File: src/rtl/fetch_sequencer.sv
// Fetch/issue sequencer: restarts fetch on start or redirect, buffers one instruction
// for execute, and stops after issuing HALT_INSN. FETCH_SEQ_PERF_EN adds a stall counter.
module fetch_sequencer #(
  parameter int unsigned          I_WIDTH   = 12,
  parameter int unsigned          A_WIDTH   = 8,
  parameter logic [I_WIDTH-1:0]   HALT_INSN = 12'hFFF,
  parameter int unsigned          CNT_WIDTH = 16
) (
  input  logic                 clk,
  input  logic                 reset,
  input  logic                 start_i,
  input  logic [A_WIDTH-1:0]   start_addr_i,
  input  logic [I_WIDTH-1:0]   fetch_data_i,
  input  logic [A_WIDTH-1:0]   fetch_addr_i,
  input  logic                 fetch_ready_i,
  output logic                 fetch_deque_o,
  output logic                 fetch_restart_o,
  output logic [A_WIDTH-1:0]   fetch_restart_addr_o,
  output logic                 issue_valid_o,
  output logic [I_WIDTH-1:0]   issue_data_o,
  output logic [A_WIDTH-1:0]   issue_addr_o,
  input  logic                 issue_accept_i,
  input  logic                 redirect_i,
  input  logic [A_WIDTH-1:0]   redirect_addr_i,
  output logic                 halted_o,
  output logic [CNT_WIDTH-1:0] issue_count_o,
  output logic [CNT_WIDTH-1:0] stall_cycles_o
);

  typedef enum logic [2:0] {
    S_IDLE    = 3'd0,
    S_RESTART = 3'd1,
    S_RUN     = 3'd2,
    S_DRAIN   = 3'd3,
    S_HALTED  = 3'd4
  } state_e;

  state_e               state_q, state_d;
  logic [A_WIDTH-1:0]   target_q, target_d;
  logic                 restart_q, restart_d;
  logic                 halted_q, halted_d;
  logic                 issue_valid_q, issue_valid_d;
  logic [I_WIDTH-1:0]   issue_data_q, issue_data_d;
  logic [A_WIDTH-1:0]   issue_addr_q, issue_addr_d;
  logic [CNT_WIDTH-1:0] issue_count_q, issue_count_d;
  logic                 deque_c;
  logic                 accept_c;

  // Redirect squashes the deque so the flushed cycle never loads a wrong-path instruction.
  assign accept_c = issue_valid_q & issue_accept_i;
  assign deque_c  = (state_q == S_RUN) & ~redirect_i & fetch_ready_i
                  & (~issue_valid_q | issue_accept_i);

  always_ff @(posedge clk or posedge reset) begin
    if (reset) begin
      state_q <= S_IDLE;
    end else begin
      state_q <= state_d;
    end
  end

  always_comb begin
    state_d = state_q;
    case (state_q)
      S_IDLE:    if (start_i) state_d = S_RESTART;
      S_RESTART: state_d = S_RUN;
      S_RUN: begin
        if (redirect_i)                                  state_d = S_RESTART;
        else if (deque_c && fetch_data_i == HALT_INSN)   state_d = S_DRAIN;
      end
      S_DRAIN: begin
        if (redirect_i)    state_d = S_RESTART;
        else if (accept_c) state_d = S_HALTED;
      end
      S_HALTED:  if (start_i) state_d = S_RESTART;
      default:   state_d = S_IDLE;
    endcase
  end

  always_comb begin
    target_d      = target_q;
    issue_valid_d = issue_valid_q;
    issue_data_d  = issue_data_q;
    issue_addr_d  = issue_addr_q;
    issue_count_d = issue_count_q + CNT_WIDTH'(accept_c);
    restart_d     = (state_d == S_RESTART);
    halted_d      = (state_d == S_HALTED);
    case (state_q)
      S_IDLE, S_HALTED: begin
        if (start_i) target_d = start_addr_i;
      end
      S_RUN, S_DRAIN: begin
        if (redirect_i) begin
          target_d      = redirect_addr_i;
          issue_valid_d = 1'b0;
        end else if (deque_c) begin
          issue_valid_d = 1'b1;
          issue_data_d  = fetch_data_i;
          issue_addr_d  = fetch_addr_i;
        end else if (accept_c) begin
          issue_valid_d = 1'b0;
        end
      end
      default: ;
    endcase
  end

  always_ff @(posedge clk or posedge reset) begin
    if (reset) begin
      target_q      <= '0;
      restart_q     <= 1'b0;
      halted_q      <= 1'b0;
      issue_valid_q <= 1'b0;
      issue_data_q  <= '0;
      issue_addr_q  <= '0;
      issue_count_q <= '0;
    end else begin
      target_q      <= target_d;
      restart_q     <= restart_d;
      halted_q      <= halted_d;
      issue_valid_q <= issue_valid_d;
      issue_data_q  <= issue_data_d;
      issue_addr_q  <= issue_addr_d;
      issue_count_q <= issue_count_d;
    end
  end

  assign fetch_deque_o        = deque_c;
  assign fetch_restart_o      = restart_q;
  assign fetch_restart_addr_o = target_q;
  assign issue_valid_o        = issue_valid_q;
  assign issue_data_o         = issue_data_q;
  assign issue_addr_o         = issue_addr_q;
  assign halted_o             = halted_q;
  assign issue_count_o        = issue_count_q;

`ifdef FETCH_SEQ_PERF_EN
  // Saturating count of RUN cycles where nothing leaves the issue register.
  logic [CNT_WIDTH-1:0] stall_q, stall_d;

  always_comb begin
    stall_d = stall_q;
    if (state_q == S_RUN && !accept_c && stall_q != '1) stall_d = stall_q + CNT_WIDTH'(1);
  end

  always_ff @(posedge clk or posedge reset) begin
    if (reset) stall_q <= '0;
    else       stall_q <= stall_d;
  end

  assign stall_cycles_o = stall_q;
`else
  assign stall_cycles_o = '0;
`endif

endmodule
File: config.mk
export PLATFORM = ihp-sg13g2
export DESIGN_NAME = fetch_sequencer
export DESIGN_NICKNAME = d
export VERILOG_FILES = /design/src/rtl/fetch_sequencer.sv
export SDC_FILE = /design/constraint.sdc
export NUM_CORES = 1
export LEC_CHECK = 0
export BUFFER_PORTS_ARGS = -buffer_cell sg13g2_buf_2
export CORE_ASPECT_RATIO = 1.75
export CORE_MARGIN = 22
export CORE_UTILIZATION = 45
export CTS_BUF_LIST = sg13g2_buf_8
export CTS_CLUSTER_SIZE = 8
export DETAILED_ROUTE_END_ITERATION = 8
export PLACE_DENSITY = 0.77
export SYNTH_ARGS = -nofsm -noshare
export SYNTH_HDL_FRONTEND = slang
export SYNTH_SLANG_ARGS = --single-unit
File: constraint.sdc
create_clock -name clk -period 1.29 [get_ports clk]
set_input_delay 0.129 -clock clk [delete_from_list [all_inputs] [get_ports clk]]
set_output_delay 0.129 -clock clk [all_outputs]
set_load 0.02 [all_outputs]
==> key figures, run 1 <==
Outcome
  – Status: complete, no violations

Routing
  – DR vias/cell: around 5.3
  – DR vias: between 1500 and 2000
  – WL Metal4: around 44 um
  – 1st-iter DRT viols: 78
  – Routed Metal2 length: ~5600 um
  – # DRC: 0
  – Metal3 routed WL: 3102 um
  – DRT Pass-1 Iters: 4
  – Routed wire length: 8701 um
  – Post-DRT Antenna Nets: 0
  – DR WL/cell: roughly 28 um

Yosys
  – Main synth FF type: dfrbpq_1
  – Top post-synthesis cells by area: dfrbpq_1 61%, mux2_1 9.2%, buf_1 3.3%
  – Mux cell area share after synthesis: 0.09247
  – Synth top area share: 0.6117
  – Sequential area share after synthesis: 0.6117
  – Mapped Area: between 3000 and 4000 um2
  – Syn Inst Count: about 190
  – Unique masters post-synth: 27
  – Top cells by count, synth: 49 x dfrbpq_1, 20 x mux2_1, 18 x buf_1
  – Largest area contributor in the netlist: dfrbpq_1
  – Xor and xnor area share after synthesis: 0.05918
  – Synth Register Bits: 49
  – Synth warn: 1
  – Syn_area_per_cell: 20.55 um2
  – Simple-gate share of the synthesized area: 0.1271
  – Main combinational cell family by area after synthesis: simple AND/OR/NAND/NOR gates
  – Compound-cell area share of the yosys netlist: 0.05593
  – Most common cell in the netlist: dfrbpq_1

Final layout
  – Area grow syn2layout: 30.05%
  – Nets: roughly 350
  – Diode count: 0
  – FILL cells: about 430
  – Share of cells above drive strength 1: 0.3506

Clocking
  – Total CTS buffers: 9
  – TritonCTS clock tree: done
  – CTS clock-pin slew for the worst setup and hold paths: ~30 ps
  – Bufs on Longest Clock Path: 2
  – Clock sinks: between 40 and 50
  – Post-CTS Hold Buffers: 0
  – Clock latency on the worst-skew pair: between 150 and 200 ps
  – Root Driver: buf_8
  – Htree depth: 3

Worst setup path
  – Reg2Reg Depth: 4
  – Critical Path RT: 1340 ps
  – Max incr delay on CP: between 300 and 400 ps
  – Slowest CP cell: nor4_1
  – Critical path class: flip-flop to flip-flop
  – CP Max Fanout: 5
  – CP top delay family: simple AND/OR/NAND/NOR gates
  – Critical Path Sink Type: flip-flop
  – CP Cell Sequence: nand4_1 > nor4_1 > nand2_1 > xnor2_1
  – Worst path depth: 4
  – Worst setup SP type: flip-flop
  – WP data arrival: ~1300 ps
  – Buf/Inv on CP: 0

STA
  – Setup WS post-layout: ~90 ps
  – Final hold violations: 0
  – Final Setup Violations: 0
  – Max-slew headroom: 0.8804
  – Tcrit/Tclk final: 0.9286
  – RSZ-0062 raised after global routing: yes
  – Actual slew at the worst max-slew pin: around 300 ps
  – Max-fanout violation count: 0
  – Worst Skew: 1.675 ps
  – Fmax: around 830 MHz
  – Tmin final: ~1200 ps
  – Slew Limit Fails: 0

Run
  – Max-Cap Viols: 0

Global route
  – Initial antenna violation count: 0
  – Gr usage total: 0.06501
  – Largest net degree at the start of global routing: 9
  – Vias in the first global route: ~1700
  – Total global routing overflow: 0
  – First-pass GRT wire length: ~13000 um

Die
  – Die Area: around 19000 um2
  – Tap cell count: 0
  – Core ar.: 8477 um2
  – Starting Density: 0.4630
  – I/O Pins: between 100 and 150
  – Row count: 32
  – Die Span Y: approximately 170 um
  – Die width: roughly 110 um

Pwr
  – Power Density: ~1100 nW/um2
  – Leak Pwr: 245.1 nW
  – Total power: roughly 0.0054 W
  – Peak supply drop: around 7.7 mV

Placement
  – Dpl ws: between 90 and 100 ps
  – I/O Buffers: 89
  – Dpl hpwl: ~7300 um
  – Placer Congestion: about 0.56

Worst hold path
  – Hold Crit Depth: 3
  – HP Class: primary input to flip-flop
-- registers in the layout, indices dropped and copies added (netlist names) --
register              count
issue_count_o            16
issue_data_o             12
fetch_restart_addr_o      8
issue_addr_o              8
state_q                   2
fetch_restart_o           1
halted_o                  1
issue_valid_o             1
-- timing repair --
item	4_1_cts	5_1_grt
hold endpoints to repair	0	0
endpoints found under the setup margin	1	6
setup buffers	2	0
gates resized for setup	0	1
pin swaps	1	1
-- logic make-up after synthesis --
group                  after synthesis
AND/OR/NAND/NOR                     54
buffers and inverters               28
flip-flops                          49
other                                1
XOR/XNOR                            16
multiplexers                        20
AO/OA/AOI/OAI                       23
-- final cells by class --
| type | count | area (um2) | share of cell area |
|---|---|---|---|
| inverter | 5 | 27.22 | 0.005332 |
| multi-input combinational | 113 | 1317 | 0.2581 |
| timing repair buffer | 109 | 992.5 | 0.1945 |
| sequential | 49 | 2400 | 0.4703 |
| clock buffer | 9 | 212.3 | 0.04159 |
| clock inverter | 7 | 38.10 | 0.007465 |
| tie | 16 | 116.1 | 0.02275 |
-- placed cells by master (no fill, tap or decap) --
| master | instances |
|---|---|
| dfrbpq_1 | 49 |
| nand2_1 | 17 |
| nor2b_2 | 1 |
| nor4_1 | 2 |
| and2_1 | 8 |
| nor2b_1 | 1 |
| nand2b_1 | 2 |
| and3_1 | 1 |
| mux2_1 | 20 |
| a22oi_1 | 1 |
| nand4_1 | 6 |
| buf_8 | 11 |
| buf_1 | 14 |
| or2_1 | 1 |
| nor2_1 | 5 |
| xnor2_1 | 9 |
| nand3_1 | 5 |
| inv_1 | 12 |
| nand3b_1 | 1 |
| a221oi_1 | 1 |
| nor3_2 | 2 |
| a21o_1 | 1 |
| nor4_2 | 1 |
| a21oi_1 | 9 |
| buf_2 | 93 |
| xor2_1 | 7 |
| o21ai_1 | 11 |
| tielo | 16 |
| nor3_1 | 1 |
-- path summary, 6_finish.rpt --
check                                            startpoint                     endpoint  slack, ps
worst max-delay path             issue_count_o[2]$_DFF_PP0_  issue_count_o[12]$_DFF_PP0_         90
worst min-delay path                                start_i         state_q[0]$_DFF_PP0_        140
worst max register to register   issue_count_o[2]$_DFF_PP0_  issue_count_o[12]$_DFF_PP0_         90
worst min register to register  issue_count_o[15]$_DFF_PP0_  issue_count_o[15]$_DFF_PP0_        280
max in group asynchronous                             reset   issue_count_o[3]$_DFF_PP0_        690
min in group asynchronous                             reset   issue_count_o[0]$_DFF_PP0_        260
-- metrics by stage --
| step | TNS, ps | instance area, um2 | util | hold slack (ps) | instances |
|---|---|---|---|---|---|
| 2_1_floorplan | 0 | 4033 | - | 224.6 | 206 |
| 3_3_place_gp | 0 | 4834 | 0.5702 | 270.9 | 290 |
| 3_5_place_dp | 0 | 4834 | 0.5702 | 274.1 | 290 |
| 4_1_cts | 0 | 5100 | 0.6017 | 125.4 | 308 |
| 5_1_grt | -19.19 | 5104 | 0.6021 | 126.3 | 308 |
| 6_report | 0 | 5104 | 0.6021 | 138.5 | 308 |
-- layer usage --
metal	share of wire	track usage
Metal3	0.36	0.08034
Metal2	0.64	0.1918
Metal4	0.0051	0
Metal5	0	0
-- power by group --
group / total [W] / internal, W / switching [W]
Sequential: 0.00302 / 0.00280 / 0.000216
Clock: 0.000903 / 0.000529 / 0.000374
Combinational: 0.00145 / 0.000660 / 0.000789
-- worst min-delay path, delay by kind of cell --
kind	cells	cell delay, ps
compound gates	1	40
simple gates	1	40
buf+inv	1	70
No activity file was read; power rests on OpenSTA's default activity.
==> run 2, diff against run 1 <==
Settings changed: CAP_MARGIN set to 20.
Clock period 1.29 ns to 1.4 ns, I/O delays scaled along.
==> run 2 against run 1 <==
Hold slack better by 9.7 ps. Combinational power decreased by 10%. Die area unchanged. Critical path depth increased by 1. Routed wire length fell by 2.0%. Final cell count shrank 1.3%. Final area decreased by 1.4%. Global-route usage is 0.15 points lower. Sequential share of layout area increased by 0.64 points. Register-to-register slack improved by 90 ps. Critical path type is now flip-flop to output port. Utilization down 0.81 points. Largest cell class unchanged. Clock skew up 1.3 ps.
==> key figures, run 2 (synthesized netlist as in run 1, its figures left out) <==
Die
  – Row count: 32
  – Die Span Y: approximately 170 um
  – Die width: between 100 and 150 um
  – Core ar.: approximately 8500 um2
  – Die Area: 19200 um2
  – Tap cell count: 0
  – I/O Pins: between 100 and 150
  – Starting Density: 0.4630

Clocking
  – Clock latency on the worst-skew pair: between 150 and 200 ps
  – CTS clock-pin slew for the worst setup and hold paths: about 30 ps
  – Htree depth: 3
  – Bufs on Longest Clock Path: 2
  – Post-CTS sizing: 0
  – Clock sinks: 49
  – Post-CTS Hold Buffers: 0
  – Root Driver: buf_8
  – Post-CTS Setup Bufs: 0
  – Total CTS buffers: 9
  – TritonCTS clock tree: done

Final layout
  – Largest register FFs: 16
  – Final Core Density: 0.5940
  – Diode count: 0
  – Share of cells above drive strength 1: 0.3388
  – Nets: 341
  – Finished Layout Cells: ~300
  – Final instance area: between 5000 and 6000 um2
  – Area grow syn2layout: 28.29%
  – Most frequent cells in the layout: 91 x buf_2, 49 x dfrbpq_1, 20 x mux2_1, 17 x nand2_1, 16 x tielo
  – Commonest non-fill, non-tap cell in the layout: buf_2

Worst setup path
  – Worst setup SP type: flip-flop
  – Slowest CP cell: dfrbpq_1
  – Critical path's most frequent cell: buf_2
  – WP data arrival: roughly 1100 ps
  – Buf/Inv on CP: 2
  – CP Cell Sequence: nor2b_1 > nand2_1 > nor3_2 > buf_2 > buf_2
  – CP top delay family: simple AND/OR/NAND/NOR gates
  – Max incr delay on CP: approximately 200 ps
  – Reg2Reg Setup Slack: around 180 ps
  – Critical Path Sink Type: output port
  – Critical Path RT: between 1000 and 1500 ps
  – CP Max Fanout: 8
  – Critical path class: flip-flop to output port

Routing
  – DRT Pass-1 Iters: 4
  – # DRC: 0
  – Routed wire length: about 8500 um
  – DR vias/cell: around 5.3
  – DR WL/cell: ~28 um
  – 1st-iter DRT viols: 67
  – Post-DRT Antenna Nets: 0
  – DR vias: around 1600

Global route
  – First-pass GRT wire length: between 10000 and 15000 um
  – Gr usage total: 0.06354
  – Initial antenna violation count: 0
  – Largest net degree at the start of global routing: 9
  – Total global routing overflow: 0
  – Vias in the first global route: roughly 1700

Placement
  – Placer Congestion: 0.5607
  – Dpl hpwl: just over 7000 um
  – Placed insts: approximately 290
  – Dpl cell area: approximately 4800 um2
  – I/O Buffers: 89
  – Dpl ws: approximately 180 ps

STA
  – Worst Skew: 2.978 ps
  – Max-slew headroom: 0.8578
  – Final hold violations: 0
  – RSZ-0062 raised after global routing: no
  – Final Setup Violations: 0
  – Fmax: ~790 MHz
  – Tmin final: roughly 1300 ps
  – Tcrit/Tclk final: 0.9005
  – Slew Limit Fails: 0
  – Setup_tns: 0 ps
  – Setup WS post-layout: ~140 ps
  – Actual slew at the worst max-slew pin: 356.6 ps
  – Max-fanout violation count: 0

Run
  – Max-Cap Viols: 0

Pwr
  – Power Density: approximately 1000 nW/um2
  – Leak Pwr: 242.7 nW
  – Peak supply drop: 5.658 mV

Worst hold path
  – HP Class: primary input to flip-flop

Outcome
  – Status: complete, no violations
## run 2: path summary, 6_finish.rpt
check                                                    start                                  end  cells after the start
setup / recovery                          state_q[1]$_DFF_PP0_                        fetch_deque_o                      5
hold / removal                                         start_i                 state_q[0]$_DFF_PP0_                      3
setup reg to reg                     issue_valid_o$_DFFE_PP0P_          issue_count_o[15]$_DFF_PP0_                      4
hold reg to reg            fetch_restart_addr_o[0]$_DFFE_PP0P_  fetch_restart_addr_o[0]$_DFFE_PP0P_                      2
max in group asynchronous                                reset          issue_addr_o[1]$_DFFE_PP0P_                      4
min in group asynchronous                                reset          issue_data_o[7]$_DFFE_PP0P_                      2
## run 2: through the flow
step | hold slack [ps] | power, W
after floorplan | 235.6 | 0.003549
after global placement | 271.5 | 0.004085
after detailed placement | 275.3 | 0.004111
after CTS | 133.7 | 0.004956
after global routing | 138.2 | 0.005135
final | 148.2 | 0.004905
## run 2: final cells by class
type | instances | area [um2]
Fill cell | 458 | 3442
Sequential cell | 49 | 2400
Multi-Input combinational cell | 113 | 1314
Timing Repair Buffer | 105 | 927.2
Clock buffer | 9 | 212.3
Tie cell | 16 | 116.1
Clock inverter | 7 | 38.10
Inverter | 5 | 27.22
## run 2: power by group
group	internal (W)	total, W	switching (W)
clock	0.000488	0.000838	0.000350
combinational	0.000582	0.00130	0.000718
sequential	0.00258	0.00277	0.000188
## run 2: worst min-delay path, delay by kind of cell
kind	cells	cell delay [ps]
AOI/OAI and AO/OA	1	40
buffers and inverters	1	70
and+or+nand+nor	1	40
## run 2: metal layers
metal | vias up | routed length (um) | share of wire | GRT usage
Metal5 | - | 0 | 0 | 0
Metal2 | 710 | 5233 | 0.61 | 0.1844
Metal4 | 0 | 130 | 0.015 | 0
Metal1 | 876 | - | - | -
Metal3 | 25 | 3160 | 0.37 | 0.08092
==> run 3, diff against run 2 <==
Settings changed: BUFFER_PORTS_ARGS -buffer_cell sg13g2_buf_2 to -buffer_cell sg13g2_buf_1.
==> run 3 against run 2 <==
Register-to-register slack better by 70 ps. Die area stayed put. Final area is 2.8% lower. Total power is 1.8% lower. Critical path depth stayed put. Critical path type unchanged.
==> key figures, run 3 (synthesized netlist as in run 1, its figures left out) <==
Outcome
  – Status: complete, no violations

STA
  – Slew Limit Fails: 0
  – Worst Skew: 3.139 ps
  – Fmax: ~800 MHz
  – Tmin final: ~1300 ps
  – Max-fanout violation count: 0
  – Tcrit/Tclk final: 0.9002
  – RSZ-0062 raised after global routing: no
  – Setup_tns: 0 ps
  – Final Setup Violations: 0
  – Final hold violations: 0
  – Actual slew at the worst max-slew pin: ~280 ps
  – Max-slew headroom: 0.8869

Routing
  – WL Metal4: between 100 and 150 um
  – Routed wire length: approximately 8600 um
  – DR vias: between 1500 and 2000
  – DRT Pass-1 Iters: 4
  – Routed Metal2 length: around 5300 um
  – DR vias/cell: approximately 5.3
  – Post-DRT Antenna Nets: 0
  – Metal3 routed WL: roughly 3200 um
  – DR WL/cell: between 20 and 30 um
  – # DRC: 0
  – 1st-iter DRT viols: 69

Clocking
  – Post-CTS sizing: 0
  – Clock sinks: 49
  – Clock latency on the worst-skew pair: about 170 ps
  – Bufs on Longest Clock Path: 2
  – Root Driver: buf_8
  – Htree depth: 3
  – Total CTS buffers: 9
  – Post-CTS Hold Buffers: 0
  – TritonCTS clock tree: done
  – Post-CTS Setup Bufs: 0
  – CTS clock-pin slew for the worst setup and hold paths: about 30 ps

Final layout
  – FILL cells: 466
  – Largest register FFs: 16
  – Commonest non-fill, non-tap cell in the layout: buf_1
  – Most frequent cells in the layout: 105 x buf_1, 49 x dfrbpq_1, 20 x mux2_1, 17 x nand2_1, 16 x tielo
  – Nets: ~340
  – Share of cells above drive strength 1: 0.04575
  – Finished Layout Cells: around 310
  – Area grow syn2layout: 24.69%
  – Diode count: 0
  – Final Core Density: 0.5773

Global route
  – Initial antenna violation count: 0
  – First-pass GRT wire length: 12690 um
  – Gr usage total: 0.06588
  – Total global routing overflow: 0
  – Vias in the first global route: around 1700
  – Largest net degree at the start of global routing: 9

Worst setup path
  – Worst R2R End: issue_count_o[12]$_DFF_PP0_
  – Critical Path RT: ~1300 ps
  – CP Cell Sequence: nor2b_1 > nand2_1 > nor3_2 > buf_4 > buf_1
  – Critical Path Sink Type: output port
  – FF-to-FF Start: issue_count_o[2]$_DFF_PP0_
  – Critical path class: flip-flop to output port
  – Reg2Reg Depth: 4
  – Reg2Reg Setup Slack: approximately 250 ps
  – Slowest CP cell: dfrbpq_1
  – CP Max Fanout: 8
  – WP data arrival: ~1100 ps
  – Worst setup SP type: flip-flop
  – Max incr delay on CP: about 200 ps

Placement
  – I/O Buffers: 89
  – Placer Congestion: around 0.56
  – Placed insts: 290
  – Dpl hpwl: ~7300 um

Worst hold path
  – Hold Crit Depth: 2
  – HP Class: primary input to flip-flop
  – Hold wc startpoint: fetch_addr_i[7]
  – Hold-critical path endpoint: issue_addr_o[7]$_DFFE_PP0P_

Die
  – Row count: 32
  – I/O Pins: 106
  – Starting Density: 0.4630
  – Die width: 114.6 um
  – Tap cell count: 0
  – Die Area: around 19000 um2
  – Core ar.: 8477 um2
  – Die Span Y: around 170 um

Pwr
  – Leak Pwr: 247.1 nW
  – Power Density: slightly below 1000 nW/um2
  – Peak supply drop: ~12 mV

Run
  – Max-Cap Viols: 0
==> run 3: power by group <==
part / internal, W / switching, W
Combinational: 0.000481 / 0.000728
Clock: 0.000488 / 0.000352
Sequential: 0.00258 / 0.000189
==> run 3: worst max-delay path, delay by kind of cell (launching register included) <==
family	cells	cell delay, ps
buffers and inverters	2	310
AND/OR/NAND/NOR	3	430
flip-flops	1	200
==> run 3: per-layer routing <==
metal	track usage	part of all wire
Metal5	0	0
Metal4	0	0.013
Metal3	0.08248	0.37
Metal2	0.1930	0.62
==> run 3: through the flow <==
step	power, W	hold WS (ps)	cell area (um2)	setup WS [ps]
2_1_floorplan	0.003549	235.6	4033	195.4
3_3_place_gp	0.003971	270.3	4638	261.3
3_5_place_dp	0.004013	273.8	4638	240.4
4_1_cts	0.004856	141.3	4888	105.7
5_1_grt	0.005037	133.3	4893	10.92
6_report	0.004817	153.4	4893	139.7
==> run 3: worst max path at each step <==
stage                          from                             endpoint  slack (ps)  cells after the start
2_1_floorplan                 reset  fetch_restart_addr_o[0]$_DFFE_PP0P_         200                      1
3_3_place_gp         issue_accept_i          issue_count_o[15]$_DFF_PP0_         260                      6
3_5_place_dp         issue_accept_i          issue_count_o[15]$_DFF_PP0_         240                      6
4_1_cts        state_q[1]$_DFF_PP0_                        fetch_deque_o         110                      5
5_1_grt        state_q[1]$_DFF_PP0_                        fetch_deque_o          10                      5
6_report       state_q[1]$_DFF_PP0_                        fetch_deque_o         140                      5
==> run 3: layout make-up <==
type / instances / area (um2) / area share
flip-flops and latches: 49 / 2400 / 0.4905
multi-input cells: 113 / 1314 / 0.2684
repair buffers: 107 / 785.6 / 0.1605
clock buffers: 9 / 212.3 / 0.04338
tie cells: 16 / 116.1 / 0.02373
clock inverters: 7 / 38.10 / 0.007786
inverters: 5 / 27.22 / 0.005562
